--- src/rtl/kogge_stone_8bit_adder.sv ---
// 8-bit Kogge-Stone parallel-prefix adder with carry-in/carry-out, result registered (1-cycle latency).
// The prefix tree is built from explicit generate/propagate cells, three full-width levels.

module ks_gp_cell (
  input  logic g_hi_i,
  input  logic p_hi_i,
  input  logic g_lo_i,
  input  logic p_lo_i,
  output logic g_o,
  output logic p_o
);
  assign g_o = g_hi_i | (p_hi_i & g_lo_i);
  assign p_o = p_hi_i & p_lo_i;
endmodule

module kogge_stone_8bit_adder (
  input  logic       clk,
  input  logic       rst_n,
  input  logic [7:0] a,
  input  logic [7:0] b,
  input  logic       cin,
  output logic [7:0] s,
  output logic       cout
);
  localparam int W      = 8;
  localparam int LEVELS = 3;

  logic [W-1:0] g_bit, p_bit;
  logic [LEVELS:0][W-1:0] g_lvl, p_lvl;
  logic [W-1:0] carry;
  logic [W-1:0] s_d, s_q;
  logic         cout_d, cout_q;
  logic         unused_p;

  assign g_bit = a & b;
  assign p_bit = a ^ b;

  // cin sits at position -1 with P=0; folding it into bit 0 ahead of the span-1 row lets
  // eight nodes cover all nine positions in three levels. Bit 0 then carries P=0.
  ks_gp_cell u_cin_fold (
    .g_hi_i(g_bit[0]), .p_hi_i(p_bit[0]),
    .g_lo_i(cin),      .p_lo_i(1'b0),
    .g_o   (g_lvl[0][0]), .p_o(p_lvl[0][0])
  );

  for (genvar i = 1; i < W; i++) begin : g_l0
    assign g_lvl[0][i] = g_bit[i];
    assign p_lvl[0][i] = p_bit[i];
  end

  for (genvar lv = 1; lv <= LEVELS; lv++) begin : g_lvl_row
    localparam int SPAN = 1 << (lv - 1);
    for (genvar i = 0; i < W; i++) begin : g_node
      if (i >= SPAN) begin : g_cell
        ks_gp_cell u_cell (
          .g_hi_i(g_lvl[lv-1][i]),      .p_hi_i(p_lvl[lv-1][i]),
          .g_lo_i(g_lvl[lv-1][i-SPAN]), .p_lo_i(p_lvl[lv-1][i-SPAN]),
          .g_o   (g_lvl[lv][i]),        .p_o   (p_lvl[lv][i])
        );
      end else begin : g_pass
        assign g_lvl[lv][i] = g_lvl[lv-1][i];
        assign p_lvl[lv][i] = p_lvl[lv-1][i];
      end
    end
  end

  // Group propagates out of the last row have no consumer.
  assign unused_p = ^p_lvl[LEVELS];

  // c_0 = cin, c_{i+1} = G[i:-1]
  assign carry  = {g_lvl[LEVELS][W-2:0], cin};
  assign s_d    = p_bit ^ carry;
  assign cout_d = g_lvl[LEVELS][W-1];

  always_ff @(posedge clk or negedge rst_n) begin
    if (!rst_n) begin
      s_q    <= '0;
      cout_q <= 1'b0;
    end else begin
      s_q    <= s_d;
      cout_q <= cout_d;
    end
  end

  assign s    = s_q;
  assign cout = cout_q;

endmodule

--- config.mk ---
export PLATFORM = asap7
export DESIGN_NAME = kogge_stone_8bit_adder
export DESIGN_NICKNAME = d
export VERILOG_FILES = /design/src/rtl/kogge_stone_8bit_adder.sv
export SDC_FILE = /design/constraint.sdc
export NUM_CORES = 1
export LEC_CHECK = 0
export CAP_MARGIN = 10
export CORE_MARGIN = 1.5
export CORE_UTILIZATION = 25
export CORNER = BC
export DETAILED_ROUTE_END_ITERATION = 10
export DONT_BUFFER_PORTS = 1
export PLACE_DENSITY = 0.52
export SYNTH_ARGS = -nofsm -noshare
export SYNTH_HDL_FRONTEND = slang
export SYNTH_SLANG_ARGS = --single-unit
--- constraint.sdc ---
# times in ps, capacitances in fF
create_clock -name clk -period 179 [get_ports clk]
set_clock_uncertainty 20 [all_clocks]
set_input_delay 0 -clock clk [delete_from_list [all_inputs] [get_ports clk]]
set_output_delay 0 -clock clk [all_outputs]
set_load 5 [all_outputs]
==> out/results.tsv, run 1 <==
stage	metric	value	unit
run_status	status	completed	
die	DIE AREA	83.67	um^2
hold_path	worst min-delay path class	in2reg	
die	Die Ht	9.147	um
die	Die W	9.147	um
die	IO Count	28	
yosys	sequential element share of the synthesized area	0.3611	
cells_and_area	share of cells above drive strength 1	0.6532	
yosys	simple-gate share of the synthesized area	0.1543	
yosys	Post-Syn Area	9.448	um^2
power	PwrDens	19400	nW/um^2
yosys	synth unique cells	21	
routing	total number of vias	734	
setup_path	critical path class	in2reg	
routing	DRT antenna net count	0	
cells_and_area	final std cells w/o fill	168	
yosys	compound-cell area share of the yosys netlist	0.1204	
cells_and_area	nets@finish	146	
setup_path	Critical Path RT	173	ps
setup_path	startpoint types	input port	
timing	headroom to the max-slew limit	0.8895	
grt	GRT overflow	0	
place	I/O Buffers	0	
timing	Slew Viols, Final	0	
setup_path	most frequent CP cell	BUFx2	
setup_path	CP bufs+invs	5	
die	row count	22	
yosys	adder and majority cell fraction of the synthesized area	0.1127	
die	Initial Util	0.2607	
setup_path	CP max FO	2	
cells_and_area	# fillers	198	
timing	final number of hold-violating endpoints	0	
grt	GR Util All Layers	0.02883	
timing	Setup TNS	0	ps
power	maximum VDD drop	0.002810	V
routing	Post-route DRC	0	
cts	depth of the CTS H-tree	1	
yosys	XOR/XNOR Fraction of Synth Area	0.1867	
timing	min Tclk post-route	175.7	ps
grt	M3 Track Usage GR	0.05240	
run	max_cap viols	0	
setup_path	crit path cell chain	BUFx2 -> FAx1 -> INVx1 -> FAx1 -> INVx1 -> AO221x1 -> OA21x2 -> BUFx2 -> AOI21x1 -> XNOR2x2 -> BUFx2	
power	Leak	8.237	nW
cts	Num CTS Buffers	3	
yosys	Syn Area/Cell	0.1410	um^2
cts	CTS tree	done	
cts	Clock Pin Slew Worst Setup and Hold Paths	12	ps
power	total power	0.0002843	W
timing	Final period util	0.9817	
grt	largest net degree at the start of global routing	10	
grt	GR peak layer	M3	
cts	# resized after CTS	0	
grt	GR Layer Usage M4	0.01237	
yosys	Synth top area share	0.3611	
routing	Iter 0 DRT Violations	10	
timing	final hold slack	2.914	ps
cts	clk buf depth	2	
timing	RSZ-0062 raised after global routing	false	
yosys	leading area contributor after synthesis	DFFASRHQNx1	
setup_path	crit-path max cell delay	22	ps
yosys	Yosys warnings	1	
die	core region area	36.25	um^2
cells_and_area	area occupied by multi-input gates	5.424	um^2
yosys	Post-Syn Instances	67	
routing	wire length per cell	1.077	um
cells_and_area	Antenna Cells	0	
place	Setup WS pre-CTS	14.56	ps
yosys	Yosys reg bits	9	
setup_path	element type at the critical path end	register	
cts	clock sinks	9	
routing	final wirelength	181	um
timing	post-route setup slack	3.269	ps
cts	clk root buf	BUFx2	
grt	vias in the first global route	782	
routing	Detailed Routing Iterations Pass 1	2	
setup_path	Slowest cell on crit path	AO221x1	
place	dpl cells	119	
place	placed wire-length estimate	146.9	um
timing	final setup fails	0	
cells_and_area	P&R area growth vs syn	55.09	%
cells_and_area	FF/Latch Area	3.412	um^2
setup_path	CP top delay family	buffers and inverters	
timing	slew at the pin closest to its max-slew limit	35.35	ps
grt	first-pass GRT wire length	313	um
timing	Achievable Freq	5691	MHz
setup_path	WP data arrival	170	ps
routing	number of vias per cell	4.369	
yosys	top cells by area, synth	DFFASRHQNx1, XOR2x2, XNOR2x2, MAJx2, AND2x2	
place	GPL Wtd Cong	0.4736	
yosys	combinational family with the most area after synthesis	XOR/XNOR gates	
grt	M2 usage	0.04880	
-- synthesized netlist by cell type --
cell	count
OR3x1	1
DFFASRHQNx1	9
OA21x2	2
TIEHIx1	1
AOI21x1	1
AO221x1	1
OAI21x1	2
OR2x2	3
OR4x1	1
AND4x1	1
XOR2x2	6
AND2x2	7
FAx1	2
OA211x2	3
NOR2x1	1
XNOR2x2	5
AND3x1	1
OR2x4	1
AO21x1	1
INVx1	13
MAJx2	5
-- metal layers --
metal	vias to the layer above	wire, um
M1	313	-
M6	0	0
M2	370	62
M4	16	18
M3	35	77
M7	-	0
M5	0	21
-- layout by cell type (no fill, tap or decap) --
cell / synthesis / routed
OR2x2: 3 / 3
MAJx2: 5 / 5
NOR2x1: 1 / 1
FAx1: 2 / 2
BUFx2: 0 / 49
OR3x1: 1 / 1
TIEHIx1: 1 / 9
DFFASRHQNx1: 9 / 9
AO221x1: 1 / 1
AND3x1: 1 / 1
OR4x1: 1 / 1
XNOR2x2: 5 / 5
INVx1: 13 / 13
OA211x2: 3 / 3
AO21x1: 1 / 1
AND2x2: 7 / 7
AOI21x1: 1 / 1
OAI21x1: 2 / 2
OA21x2: 2 / 2
AND4x1: 1 / 1
XOR2x2: 6 / 6
OR2x4: 1 / 1
-- state kept, by name, summed over array words and instances (netlist names) --
signal  count
cout        1
s           8
-- report_power, final --
group          switching (W)  internal [W]  total (W)  leakage (nW)
logic              0.0000669     0.0000738   0.000141          6.99
clock network      0.0000248     0.0000295  0.0000543         0.174
registers         0.00000405     0.0000851  0.0000892          1.07
total              0.0000958      0.000188   0.000284          8.24
-- per-stage QoR --
step           instance area [um^2]  utilization
6_report                      14.65       0.4043
5_1_grt                       14.65       0.4043
4_1_cts                       14.51       0.4002
3_5_place_dp                  11.08       0.3057
3_3_place_gp                  11.08       0.3057
2_1_floorplan                 9.798            -
-- cell type report --
cell class	instances	share of cell area
flip-flops and latches	9	0.2328
tie cells	9	0.02687
inverters	13	0.03881
repair buffers	45	0.2239
multi-input cells	44	0.3701
clock buffers	4	0.01990
well taps	44	0.08756
-- cells by family (layout without fill, tap and decap cells) --
family	Yosys count	in the layout
AND/OR/NAND/NOR	16	16
AO/OA/AOI/OAI	10	10
other	1	9
XOR/XNOR	11	11
buffers and inverters	13	62
adder cells (fa/ha/maj)	7	7
flip-flops	9	9
-- path summary, 6_finish.rpt --
kind / startpoint / to / slack, ps / cells past startpoint
max in group asynchronous: rst_n / cout / 121 / 6
worst max-delay path: cin / s[6] / 3 / 11
worst min-delay path: a[0] / s[0] / 3 / 6
min in group asynchronous: rst_n / s[4] / 5 / 6
-- timing repair --
item | 4_1_cts | 5_1_grt
endpoints found under the hold margin | 18 | 2
hold buffers | 43 | 2
setup buffers | 0 | 0
No activity file was read; power rests on OpenSTA's default activity.
==> inputs of run 2 (changes only) <==
==> constraint.sdc (replaced) <==
# times in ps, capacitances in fF
create_clock -name clk -period 179 [get_ports clk]
set_clock_uncertainty 20 [all_clocks]
set_input_delay 8.95 -clock clk [delete_from_list [all_inputs] [get_ports clk]]
set_output_delay 8.95 -clock clk [all_outputs]
set_load 5 [all_outputs]
==> out/results.tsv, run 2 (same netlist as run 1, synthesis figures left out) <==
stage	metric	value	unit
run_status	status	completed	
timing	Achievable Freq	5892	MHz
setup_path	crit-path max cell delay	21	ps
grt	GR Layer Usage M4	0.008563	
routing	final wirelength	187	um
routing	DRT antenna net count	0	
die	Die W	9.147	um
routing	number of vias per cell	4.566	
cells_and_area	# fillers	208	
place	dpl cells	119	
place	GPL Wtd Cong	0.4707	
run	max_cap viols	0	
grt	M2 usage	0.04956	
grt	vias in the first global route	766	
setup_path	element type at the critical path end	register	
setup_path	Critical Path RT	173	ps
setup_path	CP max FO	3	
timing	slew at the pin closest to its max-slew limit	35.11	ps
cts	depth of the CTS H-tree	1	
timing	final number of hold-violating endpoints	0	
setup_path	CP bufs+invs	4	
grt	largest net degree at the start of global routing	10	
die	Initial Util	0.2607	
routing	Detailed Routing Iterations Pass 1	2	
routing	total number of vias	726	
timing	headroom to the max-slew limit	0.8903	
cells_and_area	share of cells above drive strength 1	0.6261	
cells_and_area	Antenna Cells	0	
cts	CTS tree	done	
die	core region area	36.25	um^2
die	Die Ht	9.147	um
setup_path	critical path class	in2reg	
cts	clock sinks	9	
timing	post-route setup slack	9.270	ps
grt	first-pass GRT wire length	318	um
timing	final setup fails	0	
cells_and_area	area occupied by multi-input gates	5.424	um^2
setup_path	CP top delay family	buffers and inverters	
cells_and_area	max reg flops	8	
place	placed wire-length estimate	148.6	um
cells_and_area	commonest non-fill, non-tap cell in the layout	BUFx2	
die	row count	22	
cells_and_area	FF/Latch Area	3.412	um^2
timing	Final period util	0.9482	
cts	clk root buf	BUFx2	
cts	Num CTS Buffers	3	
routing	Iter 0 DRT Violations	2	
setup_path	Slowest cell on crit path	XNOR2x2	
grt	GR peak layer	M3	
timing	RSZ-0062 raised after global routing	false	
timing	Slew Viols, Final	0	
timing	Setup TNS	0	ps
hold_path	worst min-delay path class	in2reg	
place	Setup WS pre-CTS	4.744	ps
cells_and_area	nets@finish	137	
grt	GR Util All Layers	0.02940	
setup_path	WP data arrival	164	ps
grt	GRT overflow	0	
die	IO Count	28	
routing	Post-route DRC	0	
place	I/O Buffers	0	
power	Leak	7.861	nW
setup_path	crit path cell chain	BUFx2 -> FAx1 -> INVx1 -> FAx1 -> INVx1 -> AO221x1 -> OA21x2 -> AOI21x1 -> XNOR2x2 -> BUFx2	
die	DIE AREA	83.67	um^2
power	PwrDens	19780	nW/um^2
grt	M3 Track Usage GR	0.05495	
cells_and_area	final std cells w/o fill	159	
cells_and_area	P&R area growth vs syn	48.30	%
cts	Clock Pin Slew Worst Setup and Hold Paths	13	ps
power	maximum VDD drop	0.002942	V
setup_path	startpoint types	input port	
cts	clk buf depth	2	
cells_and_area	most frequent cells in the layout	BUFx2, INVx1, DFFASRHQNx1, TIEHIx1, AND2x2	
cts	# resized after CTS	0	
timing	min Tclk post-route	169.7	ps
routing	wire length per cell	1.176	um
## run 2: worst min-delay path, stage by stage
cell	delay [ps]
BUFx2	12
FAx1	11
BUFx2	13
INVx1	4
BUFx2	12
## run 2: what timing repair did
item | CTS | global route
endpoints found under the setup margin | 0 | 1
setup buffers | 0 | 1
hold buffers | 36 | 0
endpoints found under the hold margin | 18 | 0
## run 2: where the power goes
group          internal [W]  switching, W  total (W)
Sequential        0.0000851    0.00000405  0.0000892
Clock             0.0000295     0.0000250  0.0000546
Combinational     0.0000697     0.0000638   0.000133
## run 2: layout make-up
type                       instances  share of cell area
clock buffer                       4             0.02081
inverter                          13             0.04058
multi-input combinational         44              0.3871
sequential                         9              0.2435
tap                               44             0.09157
tie                                9             0.02810
timing repair buffer              36              0.1883
## run 2: final timing paths
path,depth (start not counted),from,endpoint
max in group asynchronous,5,rst_n,cout
setup / recovery,10,cin,s[6]
hold / removal,5,a[1],s[1]
min in group asynchronous,5,rst_n,s[2]
## run 2: stage by stage
step / area (um^2) / utilization / hold slack (ps) / total power [W]
finish: 14.01 / 0.3866 / 1.893 / 0.0002772
global route: 14.01 / 0.3866 / 2.555 / 0.0002866
CTS: 14.00 / 0.3862 / 1.778 / 0.0002782
detailed placement: 11.08 / 0.3057 / -27.69 / 0.0001868
global placement: 11.08 / 0.3057 / -27.69 / 0.0001862
floorplan: 9.798 / - / -27.95 / 0.0001805
## run 2: per-layer routing
| layer | wire (um) | up-vias |
|---|---|---|
| M1 | - | 295 |
| M2 | 65 | 372 |
| M3 | 80 | 44 |
| M4 | 17 | 15 |
| M5 | 24 | 0 |
| M6 | 0 | 0 |
| M7 | 0 | - |
